===== config.mk =====
export PLATFORM = asap7
export DESIGN_NAME = instr_fetch_unit
export DESIGN_NICKNAME = d
export VERILOG_FILES = /design/src/rtl/instr_fetch_unit.sv
export SDC_FILE = /design/constraint.sdc
export NUM_CORES = 1
export LEC_CHECK = 0
export CAP_MARGIN = 0
export CORE_MARGIN = 2
export CORE_UTILIZATION = 50
export CORNER = WC
export DETAILED_ROUTE_END_ITERATION = 6
export DONT_BUFFER_PORTS = 1
export PLACE_DENSITY_LB_ADDON = 0.2
export SLEW_MARGIN = 20
export SYNTH_ARGS = -nofsm -noshare
export SYNTH_HDL_FRONTEND = slang
export SYNTH_SLANG_ARGS = --single-unit

===== constraint.sdc =====
# times in ps, capacitances in fF
create_clock -name clk -period 490 [get_ports clk]
set_clock_uncertainty 20 [all_clocks]
set_input_delay 73.5 -clock clk [delete_from_list [all_inputs] [get_ports clk]]
set_output_delay 73.5 -clock clk [all_outputs]
set_load 2 [all_outputs]

===== src/rtl/instr_fetch_unit.sv =====
// Instruction fetch stage: owns the PC and reads one word per fetch_start over a req/ack handshake.
// It holds the fetched word for the control FSM until instr_ready, and applies branch/jump redirects.
module instr_fetch_unit #(
   parameter int ADDR_W = 32,
   parameter int DATA_W = 32,
   parameter logic [ADDR_W-1:0] RESET_PC = '0,
   parameter logic [ADDR_W-1:0] PC_STEP = ADDR_W'(4)
) (
   input  logic              clk,
   input  logic              reset,
   input  logic              fetch_start,
   input  logic              redirect_valid,
   input  logic [ADDR_W-1:0] redirect_pc,
   output logic              mem_req,
   output logic [ADDR_W-1:0] mem_addr,
   input  logic              mem_ack,
   input  logic [DATA_W-1:0] mem_rdata,
   input  logic              mem_err,
   output logic              instr_valid,
   output logic [DATA_W-1:0] instr,
   output logic [ADDR_W-1:0] instr_pc,
   output logic [5:0]        op,
   input  logic              instr_ready,
   output logic              fetch_busy,
   output logic              fetch_fault,
   output logic [15:0]       fetch_count,
   output logic [1:0]        dbg_state
);

   typedef enum logic [1:0] {IDLE = 2'd0, REQ = 2'd1, HOLD = 2'd2, FAULT = 2'd3} state_t;

   state_t              state_q, state_d;
   logic [ADDR_W-1:0]   pc_q, pc_d;
   logic [ADDR_W-1:0]   mem_addr_q, mem_addr_d;
   logic                mem_req_q, mem_req_d;
   logic [DATA_W-1:0]   instr_q, instr_d;
   logic [ADDR_W-1:0]   instr_pc_q, instr_pc_d;
   logic [5:0]          op_q, op_d;
   logic                instr_valid_q, instr_valid_d;
   logic                fetch_busy_q, fetch_busy_d;
   logic                fetch_fault_q, fetch_fault_d;
   logic [15:0]         fetch_count_q, fetch_count_d;
   logic                pend_q, pend_d;
   logic [ADDR_W-1:0]   pend_pc_q, pend_pc_d;

   // Handshakes: a memory read completes on a cycle where mem_req & mem_ack are both high,
   // and mem_addr stays constant for as long as mem_req is high. An instruction is handed
   // over on a cycle where instr_valid & instr_ready are both high.
   always_comb begin
      state_d       = state_q;
      pc_d          = pc_q;
      mem_addr_d    = mem_addr_q;
      instr_d       = instr_q;
      instr_pc_d    = instr_pc_q;
      op_d          = op_q;
      fetch_count_d = fetch_count_q;
      pend_d        = pend_q;
      pend_pc_d     = pend_pc_q;

      case (state_q)
         IDLE: begin
            if (redirect_valid) pc_d = redirect_pc;
            if (fetch_start) begin
               state_d    = REQ;
               mem_addr_d = redirect_valid ? redirect_pc : pc_q;
            end
         end
         REQ: begin
            if (redirect_valid) begin
               pend_d    = 1'b1;
               pend_pc_d = redirect_pc;
            end
            if (mem_ack) begin
               if (pend_q || redirect_valid) begin
                  // Wrong-path data: drop it and restart the handshake at the redirect target.
                  pc_d       = redirect_valid ? redirect_pc : pend_pc_q;
                  mem_addr_d = redirect_valid ? redirect_pc : pend_pc_q;
                  pend_d     = 1'b0;
               end else if (mem_err) begin
                  state_d = FAULT;
               end else begin
                  state_d    = HOLD;
                  instr_d    = mem_rdata;
                  instr_pc_d = mem_addr_q;
                  op_d       = mem_rdata[31:26];
                  pc_d       = pc_q + PC_STEP;
               end
            end
         end
         HOLD: begin
            if (redirect_valid) pc_d = redirect_pc;
            if (instr_ready) begin
               state_d       = IDLE;
               fetch_count_d = fetch_count_q + 16'd1;
            end
         end
         FAULT: begin
            if (redirect_valid) begin
               pc_d    = redirect_pc;
               state_d = IDLE;
            end
         end
         default: state_d = IDLE;
      endcase

      mem_req_d     = (state_d == REQ);
      instr_valid_d = (state_d == HOLD);
      fetch_busy_d  = (state_d != IDLE);
      fetch_fault_d = (state_d == FAULT);
   end

   always_ff @(posedge clk) begin
      if (reset) begin
         state_q       <= IDLE;
         pc_q          <= RESET_PC;
         mem_addr_q    <= RESET_PC;
         mem_req_q     <= 1'b0;
         instr_q       <= '0;
         instr_pc_q    <= '0;
         op_q          <= '0;
         instr_valid_q <= 1'b0;
         fetch_busy_q  <= 1'b0;
         fetch_fault_q <= 1'b0;
         fetch_count_q <= '0;
         pend_q        <= 1'b0;
         pend_pc_q     <= '0;
      end else begin
         state_q       <= state_d;
         pc_q          <= pc_d;
         mem_addr_q    <= mem_addr_d;
         mem_req_q     <= mem_req_d;
         instr_q       <= instr_d;
         instr_pc_q    <= instr_pc_d;
         op_q          <= op_d;
         instr_valid_q <= instr_valid_d;
         fetch_busy_q  <= fetch_busy_d;
         fetch_fault_q <= fetch_fault_d;
         fetch_count_q <= fetch_count_d;
         pend_q        <= pend_d;
         pend_pc_q     <= pend_pc_d;
      end
   end

   assign mem_req     = mem_req_q;
   assign mem_addr    = mem_addr_q;
   assign instr_valid = instr_valid_q;
   assign instr       = instr_q;
   assign instr_pc    = instr_pc_q;
   assign op          = op_q;
   assign fetch_busy  = fetch_busy_q;
   assign fetch_fault = fetch_fault_q;
   assign fetch_count = fetch_count_q;
   assign dbg_state   = state_q;

endmodule


==> flow_metrics.py, run 1 <==
metrics = {
    "floorplan": {
        "fp.dieArea_um2": 442.1,
        "fp.dieW_um": 21.03,
        "initial_core_util_pct": 51.07,
        "die_h_um": 21.03,
        "row_count": 62,
        "io_pins": 195,
        "coreArea_um2": 283.8,
    },
    "detailed_routing": {
        "drtIter0Drc": 236,
        "wl_m4_um": 463,
        "routed_wl_um": 3725,
        "drc": 0,
        "m2_length_um": 1374,
        "avgViaCountPerCell": 7.560,
        "dr.pass1.iters": 4,
        "post_drt_wl_per_cell_um": 2.590,
        "wl_m3_um": 1711,
        "vias": 10871,
        "postRouteAntennaNets": 0,
    },
    "worst_setup_path": {
        "worstPathRequired_ps": 567,
        "worstPathMaxFanout": 4,
        "endpoint_kind": "flip-flop",
        "worst-setup-path-type": "reg -> reg",
        "worst_setup_path_start_kind": "flip-flop",
        "worstReg2RegStart": "pc_q[15]$_SDFFE_PP0P_",
        "worstSetupStartpoint": "pc_q[15]$_SDFFE_PP0P_",
        "cp.arrival_ps": 578,
    },
    "synthesis": {
        "syn_inst": 1182,
        "syn_nets": 1253,
        "yosysWarningCount": 1,
        "syn_area_um2": 145.0,
        "yosysMostFrequentCell": "DFFHQNx1",
        "yosysTopAreaCellShare_pct": 36.81,
        "ys_types": 32,
        "synth_common_cells": "183 x DFFHQNx1, 175 x BUFx2, 133 x INVx1",
        "synth_flop_cell": "DFFHQNx1",
        "synthArstFlopShare_pct": 0,
        "syn_area_per_cell_um2": 0.1226,
        "synthTopCellsByArea": "DFFHQNx1 37%, OA211x2 9.7%, BUFx2 8.8%, NAND2x1 5.2%, AO21x1 5.1%",
        "yosysSeqAreaShare_pct": 36.81,
        "ys_seq_elements": 183,
        "yosysTopAreaCell": "DFFHQNx1",
    },
    "clock_network": {
        "ctsHtreeMaxLevel": 4,
        "clockBufferDepth": 2,
        "cts_buffers": 17,
        "clkTransAtPathRegs_ps": 28,
        "cts_sinks": 183,
        "clock_latency_ps": 129,
        "cts_tree": "done",
        "cts-root-buf": "BUFx4",
    },
    "placed_design": {
        "dp_slack_ps": -9.587,
        "dpl.cell_count": 1201,
        "gp_congestion": 0.6176,
        "hpwl_um": 2472,
        "numPortBuffers": 0,
    },
    "cells_and_area": {
        "drive_above_1_share_pct": 46.42,
        "fin_cells": 1438,
        "nets": 1373,
        "antenna_cells": 0,
        "fill_cells": 1509,
        "area_growth_pct": 13.00,
    },
    "grt": {
        "grt_max_degree": 86,
        "grt_pass1_vias": 9416,
        "grt_use_total_pct": 9.474,
        "overflow": 0,
        "grt_pass1_wl_um": 5301,
    },
    "status": {
        "status": "complete, but fails checks",
        "failed_checks": "setup timing",
    },
    "sta": {
        "period_share_pct": 102.4,
        "setup_viol": 7,
        "rsz0062_at_grt": "yes",
        "finalSetupTns_ps": -48.31,
        "hold_viol": 0,
        "holdWs_ps": 5.316,
        "fin_crit_ps": 501.6,
        "setup_ws_ps": -11.61,
        "worst_pin_slew_ps": 166.2,
        "fmax_ghz": 1.994,
        "slew_headroom_pct": 48.07,
        "maxSlewViolCount": 0,
    },
    "pwr": {
        "vdd_drop_max_mv": 2.788,
        "power_density_nw_per_um2": 5498,
        "leakage_uw": 2.069,
    },
    "min_path": {
        "hold_path_class": "in -> reg",
        "min_from": "reset",
    },
    "run": {
        "drv_cap": 0,
    },
}
[cells by family (layout without fill, tap and decap cells)]
family | Yosys count | count (layout) | synth area share, %
AO/OA/AOI/OAI | 354 | 354 | 28.33
AND/OR/NAND/NOR | 309 | 309 | 19.29
flip-flops | 183 | 183 | 36.81
XOR/XNOR | 20 | 20 | 2.233
buffers and inverters | 316 | 448 | 13.34
[stage by stage]
step,cell area (um^2),power (uW),utilization [%]
after CTS,158.0,890.3,55.68
after floorplan,145.3,552.7,-
final,163.8,900.6,57.72
after detailed placement,141.6,564.8,49.89
after global routing,163.8,923.4,57.72
after global placement,141.6,564.1,49.89
[layout by cell type (no fill, tap or decap), types with 32 or more instances in the layout]
master    Yosys  routed
BUFx2       175     262
DFFHQNx1    183     182
INVx1       133     131
OA211x2     121     121
NAND2x1      87      86
AO21x1       85      85
OA21x2       62      62
OR2x2        58      58
OR3x1        40      40
AOI211x1     37      37
AND3x1       32      32
NOR2x1       33      32
[sequential cells by signal, indices dropped and copies added, names as in the netlist]
signal,cells
pc_q,32
pend_q,1
pend_pc_q,32
mem_req,1
dbg_state,2
fetch_fault,1
instr,32
fetch_count,16
mem_addr,32
instr_valid,1
fetch_busy,1
instr_pc,32
[area by class of cell]
cell class / instances / area, um^2 / area share (%)
inverter: 133 / 5.861 / 3.578
multi-input combinational: 683 / 72.45 / 44.22
timing repair buffer: 284 / 21.97 / 13.41
clock inverter: 8 / 1.473 / 0.8989
clock buffer: 23 / 5.074 / 3.097
tap: 124 / 3.616 / 2.207
sequential: 183 / 53.38 / 32.58
[repair_timing]
action / in CTS / in global routing
setup buffers: 5 / 7
endpoints found under the setup margin: 7 / 39
hold buffers: 129 / 65
pin swaps: 12 / 14
endpoints found under the hold margin: 121 / 78
gates resized for setup: 2 / 7
[worst paths after layout]
| check | endpoint | slack (ps) | cells past startpoint |
|---|---|---|---|
| worst max-delay path | pc_q[27]$_SDFFE_PP0P_ | -12 | 7 |
| worst min-delay path | pc_q[31]$_SDFFE_PP0P_ | 5 | 5 |
| worst max register to register | pc_q[27]$_SDFFE_PP0P_ | -12 | 7 |
| worst min register to register | mem_addr[31]$_SDFFE_PP0P_ | 70 | 1 |
[critical path: stages, from the launching register on]
cell and delay (ps):
DFFHQNx1 81, OR4x2 75, OR5x2 77, OR4x2 74, BUFx6f 33, OR3x1 46, XNOR2x2 43, AOI211x1 22
[layer usage]
metal	global-route usage, %	share of wire [%]
M2	21.37	37
M3	17.99	46
M4	4.337	12
M5	2.679	4.7
M6	0	0
M7	0	0
[power breakdown]
part / total (uW) / switching, uW / leakage (uW) / internal [uW]
Combinational: 187 / 95.3 / 1.47 / 90.0
Sequential: 396 / 15.2 / 0.484 / 381
Clock: 318 / 137 / 0.120 / 180
Total: 901 / 248 / 2.07 / 651
Power figures use the tool's default switching activity.
==> run 2: changes to the inputs <==
CORE_MARGIN = 1.2   (was 2)
CORE_UTILIZATION = 58   (was 50)
SETUP_SLACK_MARGIN = 40.0   (was not set)
==> run 2 against run 1 <==
The flow finishes with violations (hold timing, setup timing). Via count increased by 0.30%. Wire length decreased by 7.3%. Highest routed layer is now M6. Sequential power about the same. Power decreased by 1.8%. Register-to-register slack improved by 2 ps. Die area decreased by 25%. Sequential cell count unchanged.
==> flow_metrics.py, run 2 (same netlist as run 1, synthesis figures left out) <==
metrics = {
    "pwr": {
        "leakage_uw": 2.183,
        "power_density_nw_per_um2": 5318,
        "vdd_drop_max_mv": 2.690,
        "finalPower_uw": 884.9,
    },
    "detailed_routing": {
        "postRouteAntennaNets": 0,
        "dr.pass1.iters": 4,
        "avgViaCountPerCell": 7.822,
        "routed_wl_um": 3453,
        "drtIter0Drc": 247,
        "vias": 10904,
        "post_drt_wl_per_cell_um": 2.477,
        "drc": 0,
    },
    "status": {
        "status": "complete, but fails checks",
        "failed_checks": "hold timing, setup timing",
    },
    "worst_setup_path": {
        "cp.arrival_ps": 582,
        "crit_path_frequent_cell": "OR5x1",
        "cp.buffers_inverters": 1,
        "worst-setup-path-type": "reg -> reg",
        "r2r_slack_ps": -10,
        "path_cells": "OR5x1 -> OR3x1 -> BUFx3 -> OR5x1 -> AO22x1 -> OA211x2 -> AOI211x1",
        "critPathTopFamily": "simple AND/OR/NAND/NOR gates",
        "worstReg2RegStart": "pc_q[3]$_SDFFE_PP0P_",
        "max_stage_delay_ps": 84,
        "r2r_end": "pc_q[25]$_SDFFE_PP0P_",
        "endpoint_kind": "flip-flop",
        "worst_setup_path_start_kind": "flip-flop",
        "worstPathRequired_ps": 572,
        "reg2reg_depth": 7,
        "worstPathMaxFanout": 4,
        "cpMaxStageDelayCell": "OR5x1",
    },
    "floorplan": {
        "fp.dieW_um": 18.21,
        "coreArea_um2": 241.8,
        "io_pins": 195,
        "fp.dieArea_um2": 331.6,
        "row_count": 57,
        "initial_core_util_pct": 59.94,
        "die_h_um": 18.21,
    },
    "sta": {
        "setup_ws_ps": -10.01,
        "slew_headroom_pct": 45.47,
        "maxSlewViolCount": 0,
        "fmax_ghz": 2.000,
        "finalSetupTns_ps": -30.75,
        "holdWs_ps": -72.39,
        "period_share_pct": 102.0,
        "setup_viol": 5,
        "hold_viol": 53,
        "fin_crit_ps": 500.0,
        "worst_pin_slew_ps": 174.5,
        "rsz0062_at_grt": "yes",
    },
    "clock_network": {
        "cts-root-buf": "BUFx4",
        "ctsHtreeMaxLevel": 4,
        "cts_sinks": 183,
        "clock_latency_ps": 129,
        "cts_tree": "done",
        "clockBufferDepth": 2,
        "cts_buffers": 17,
        "clkTransAtPathRegs_ps": 29,
    },
    "placed_design": {
        "dpl.cell_count": 1187,
        "hpwl_um": 2214,
        "numPortBuffers": 0,
        "gp_congestion": 0.5916,
    },
    "cells_and_area": {
        "final_util_pct": 68.81,
        "mostFrequentLayoutCell": "BUFx2",
        "drive_above_1_share_pct": 47.50,
        "fin_cells": 1394,
        "nets": 1338,
        "area_growth_pct": 14.78,
        "antenna_cells": 0,
        "layout_common_cells": "200 x BUFx2, 182 x DFFHQNx1, 130 x INVx1, 121 x OA211x2, 85 x AO21x1",
    },
    "grt": {
        "grt_pass1_vias": 9377,
        "grt_max_degree": 79,
        "overflow": 0,
        "grt_pass1_wl_um": 5027,
        "grt_use_total_pct": 11.81,
    },
    "min_path": {
        "min_to": "pc_q[27]$_SDFFE_PP0P_",
        "min_from": "reset",
        "worstHoldPathCells": 1,
        "hold_path_class": "in -> reg",
    },
    "run": {
        "drv_cap": 0,
    },
}
run 2: cell type report:
class                   instances  area [um^2]
fillers                      1157        75.44
well taps                     114        3.324
flip-flops and latches        183        53.38
clock inverters                14        3.601
repair buffers                249        22.13
clock buffers                  18        3.572
multi-input cells             683        74.52
inverters                     133        5.876
run 2: routing by layer:
layer  global-route usage (%)  wire [um]  vias up
M1                          -          -     4115
M4                      4.137        464      126
M7                          0          0        -
M5                      2.271        120        2
M6                          0          3        0
M3                      23.69       1646      776
M2                      27.49       1218     5885
run 2: worst max path at each step:
stage                            end  cells past startpoint             startpoint  slack [ps]
6_report       pc_q[25]$_SDFFE_PP0P_                      7   pc_q[3]$_SDFFE_PP0P_         -10
5_1_grt        pc_q[23]$_SDFFE_PP0P_                      7  pc_q[18]$_SDFFE_PP0P_         -17
4_1_cts        pc_q[24]$_SDFFE_PP0P_                      7  pc_q[18]$_SDFFE_PP0P_          -9
3_5_place_dp   pc_q[24]$_SDFFE_PP0P_                      7  pc_q[15]$_SDFFE_PP0P_          -9
3_3_place_gp   pc_q[24]$_SDFFE_PP0P_                      7  pc_q[15]$_SDFFE_PP0P_          -8
2_1_floorplan  pc_q[22]$_SDFFE_PP0P_                      8   pc_q[6]$_SDFFE_PP0P_         -42
run 2: through the flow:
step           worst slack (ps)  area [um^2]  hold WS (ps)
6_report                 -10.01        166.4        -72.39
3_3_place_gp             -7.593        141.1         60.51
2_1_floorplan            -41.88        147.3         62.43
3_5_place_dp             -8.830        141.1         65.01
4_1_cts                  -9.324        159.4        -69.84
5_1_grt                  -17.34        166.4        -74.18
run 2: power by group:
group          total [uW]  internal (uW)  switching, uW
logic                 187           92.5           92.6
clock network         301            141            160
registers             397            380           16.8
total                 885            613            269
run 2: repair_timing:
| action | in CTS | in global routing |
|---|---|---|
| pin swaps | 31 | 55 |
| resized for setup | 44 | 71 |
| endpoints found under the hold margin | 121 | 73 |
| setup endpoints to repair | 121 | 106 |
| cloned | 4 | 7 |
| hold buffers | 113 | 24 |
| setup buffers | 12 | 15 |
run 2: worst reg2reg max path, stage by stage (launching register included):
cell      delay (ps)
DFFHQNx1          83
OR5x1             84
OR3x1             62
BUFx3             40
OR5x1             71
AO22x1            42
OA211x2           54
AOI211x1          23
==> run 3: changes to the inputs <==
ABC_AREA = 1   (was not set)
==> run 3 against run 2 <==
The flow now finishes without violations. First-iteration DRC count up 13%. Clock power up 6.6%. Fmax up 11%. Die area up 6.5%. Hold slack better by 74 ps. Synthesized cell count up 14%. Power up 3.9%. Clock-buffer cell count up 2. Final cell count up 14%. Sequential share of layout area down 1.2 points. Combinational power up 3%. Highest routed layer is now M5.
==> flow_metrics.py, run 3 <==
metrics = {
    "status": {
        "status": "complete, no violations",
    },
    "floorplan": {
        "die_h_um": 18.79,
        "io_pins": 195,
        "coreArea_um2": 264.2,
        "fp.dieW_um": 18.79,
        "row_count": 60,
        "initial_core_util_pct": 59.01,
        "fp.dieArea_um2": 353.2,
    },
    "synthesis": {
        "syn_area_um2": 155.9,
        "ys_types": 33,
        "yosysMostFrequentCell": "INVx1",
        "synthArstFlopShare_pct": 0,
        "syn_inst": 1351,
        "synthTopCellsByArea": "DFFHQNx1 34%, NAND2x1 8.1%, NOR2x1 7.7%, INVx1 6.1%, AOI21x1 5.0%",
        "yosysSeqAreaShare_pct": 34.23,
        "synth_flop_cell": "DFFHQNx1",
        "synth_common_cells": "218 x INVx1, 183 x DFFHQNx1, 144 x NAND2x1",
        "syn_nets": 1422,
        "syn_area_per_cell_um2": 0.1154,
        "yosysWarningCount": 1,
        "yosysTopAreaCell": "DFFHQNx1",
        "yosysTopAreaCellShare_pct": 34.23,
        "ys_seq_elements": 183,
    },
    "clock_network": {
        "cts_buffers": 17,
        "cts_tree": "done",
        "cts_sinks": 183,
        "ctsHtreeMaxLevel": 4,
        "clockBufferDepth": 2,
        "clkTransAtPathRegs_ps": 29,
        "clock_latency_ps": 128,
        "cts-root-buf": "BUFx4",
    },
    "detailed_routing": {
        "dr.pass1.iters": 3,
        "wl_m3_um": 1596,
        "wl_m4_um": 370,
        "avgViaCountPerCell": 7.018,
        "m2_length_um": 1302,
        "postRouteAntennaNets": 0,
        "drtIter0Drc": 278,
        "drc": 0,
        "post_drt_wl_per_cell_um": 2.140,
        "routed_wl_um": 3390,
        "vias": 11116,
    },
    "placed_design": {
        "hpwl_um": 2261,
        "dp_slack_ps": 31.93,
        "gp_congestion": 0.5675,
        "numPortBuffers": 0,
        "dpl.cell_count": 1368,
    },
    "cells_and_area": {
        "fin_cells": 1584,
        "nets": 1522,
        "antenna_cells": 0,
        "final_util_pct": 65.39,
        "layout_common_cells": "217 x INVx1, 210 x BUFx2, 183 x DFFHQNx1, 142 x NAND2x1, 138 x NOR2x1",
        "mostFrequentLayoutCell": "INVx1",
        "drive_above_1_share_pct": 32.31,
        "area_growth_pct": 10.82,
        "fill_cells": 1343,
    },
    "worst_setup_path": {
        "critPathTopFamily": "simple AND/OR/NAND/NOR gates",
        "worst_setup_path_start_kind": "flip-flop",
        "worstPathRequired_ps": 573,
        "worstReg2RegStart": "dbg_state[0]$_SDFF_PP0_",
        "max_stage_delay_ps": 95,
        "cp.arrival_ps": 532,
        "endpoint_kind": "flip-flop",
        "crit_cells": 9,
        "worst-setup-path-type": "reg -> reg",
        "r2r_slack_ps": 41,
        "path_cells": "INVx3 -> NAND2x2 -> AO21x1 -> INVx2 -> NOR2x2 -> INVx2 -> BUFx12f -> OR3x1 -> AND3x1",
        "cp.buffers_inverters": 4,
        "worstPathMaxFanout": 21,
        "crit_path_frequent_cell": "INVx2",
        "reg2reg_depth": 9,
        "cpMaxStageDelayCell": "DFFHQNx1",
        "r2r_end": "mem_addr[11]$_SDFFE_PP0P_",
    },
    "grt": {
        "grt_pass1_vias": 9978,
        "grt_use_total_pct": 11.18,
        "overflow": 0,
        "grt_pass1_wl_um": 5131,
        "grt_max_degree": 84,
    },
    "min_path": {
        "hold_path_class": "in -> reg",
        "worstHoldPathCells": 5,
        "min_from": "redirect_pc[30]",
        "min_to": "pc_q[30]$_SDFFE_PP0P_",
    },
    "run": {
        "drv_cap": 0,
    },
    "sta": {
        "period_share_pct": 91.71,
        "hold_viol": 0,
        "maxSlewViolCount": 0,
        "fmax_ghz": 2.225,
        "rsz0062_at_grt": "yes",
        "worst_pin_slew_ps": 189.9,
        "slew_headroom_pct": 40.66,
        "holdWs_ps": 1.711,
        "fin_crit_ps": 449.4,
        "setup_viol": 0,
        "setup_ws_ps": 40.63,
        "finalSetupTns_ps": 0,
    },
    "pwr": {
        "leakage_uw": 2.113,
        "power_density_nw_per_um2": 5320,
        "vdd_drop_max_mv": 3.308,
    },
}
[run 3: changes by cell type after synthesis, sizes merged, moves of 28 or more]
cell   previous run  this run
OAI21            16        44
INV             133       225
NOR2             33       144
OA211           121        65
AND2             25        68
NAND2            87       148
AOI21            11        67
OR2              59         1
BUF             183       147
[run 3: report_power, final]
group | switching, uW | internal [uW]
sequential | 22.7 | 382
clock | 157 | 164
combinational | 106 | 85.1
[run 3: cell type report]
type | instances | area (um^2) | area share, %
Clock inverter | 12 | 3.018 | 1.747
Clock buffer | 20 | 4.316 | 2.498
Sequential cell | 183 | 53.36 | 30.89
Multi-Input combinational cell | 796 | 80.37 | 46.52
Tap cell | 120 | 3.499 | 2.025
Timing Repair Buffer | 228 | 18.18 | 10.52
Inverter | 225 | 10.02 | 5.798
[run 3: cell families (layout without fill, tap and decap cells)]
family | after synthesis | count (layout) | synth area share [%]
buffers and inverters | 372 | 485 | 14.30
xor gates and xnor gates | 11 | 11 | 1.132
and+or+nand+nor | 465 | 465 | 27.04
AOI/OAI and AO/OA | 320 | 320 | 23.30
DFF | 183 | 183 | 34.23
[run 3: routing by layer]
| layer | GRT usage [%] | part of all wire [%] | vias to the layer above |
|---|---|---|---|
| M1 | - | - | 4417 |
| M5 | 2.558 | 3.6 | 0 |
| M3 | 22.38 | 47 | 655 |
| M4 | 3.297 | 11 | 126 |
| M7 | 0 | 0 | - |
| M6 | 0 | 0 | 0 |
| M2 | 26.34 | 38 | 5918 |
[run 3: tightest hold or removal path, cell delays in order]
cell and delay [ps]:
AND2x2 29, OAI21x1 26, NAND2x1 16, OAI21x1 12
AOI21x1 12
[run 3: worst max path at each step]
stage / startpoint / endpoint
floorplan: pc_q[2]$_SDFFE_PP0P_ / pc_q[25]$_SDFFE_PP0P_
global placement: dbg_state[0]$_SDFF_PP0_ / mem_addr[0]$_SDFFE_PP0P_
detailed placement: dbg_state[0]$_SDFF_PP0_ / mem_addr[1]$_SDFFE_PP0P_
CTS: dbg_state[1]$_SDFF_PP0_ / instr_pc[26]$_SDFFE_PP0P_
global route: dbg_state[0]$_SDFF_PP0_ / instr_pc[7]$_SDFFE_PP0P_
finish: dbg_state[0]$_SDFF_PP0_ / mem_addr[11]$_SDFFE_PP0P_
[run 3: through the flow]
step	cell area, um^2	total power, uW
CTS	168.3	905.2
global route	172.8	941.9
finish	172.8	919.1
detailed placement	151.0	581.6
global placement	151.0	580.5
floorplan	155.9	571.9
[run 3: what timing repair did]
item / in CTS / in global routing
endpoints found under the setup margin: 60 / 110
pin swaps: 0 / 5
setup buffers: 0 / 23
hold buffers: 134 / 27
gates resized for setup: 6 / 16
hold endpoints to repair: 131 / 79
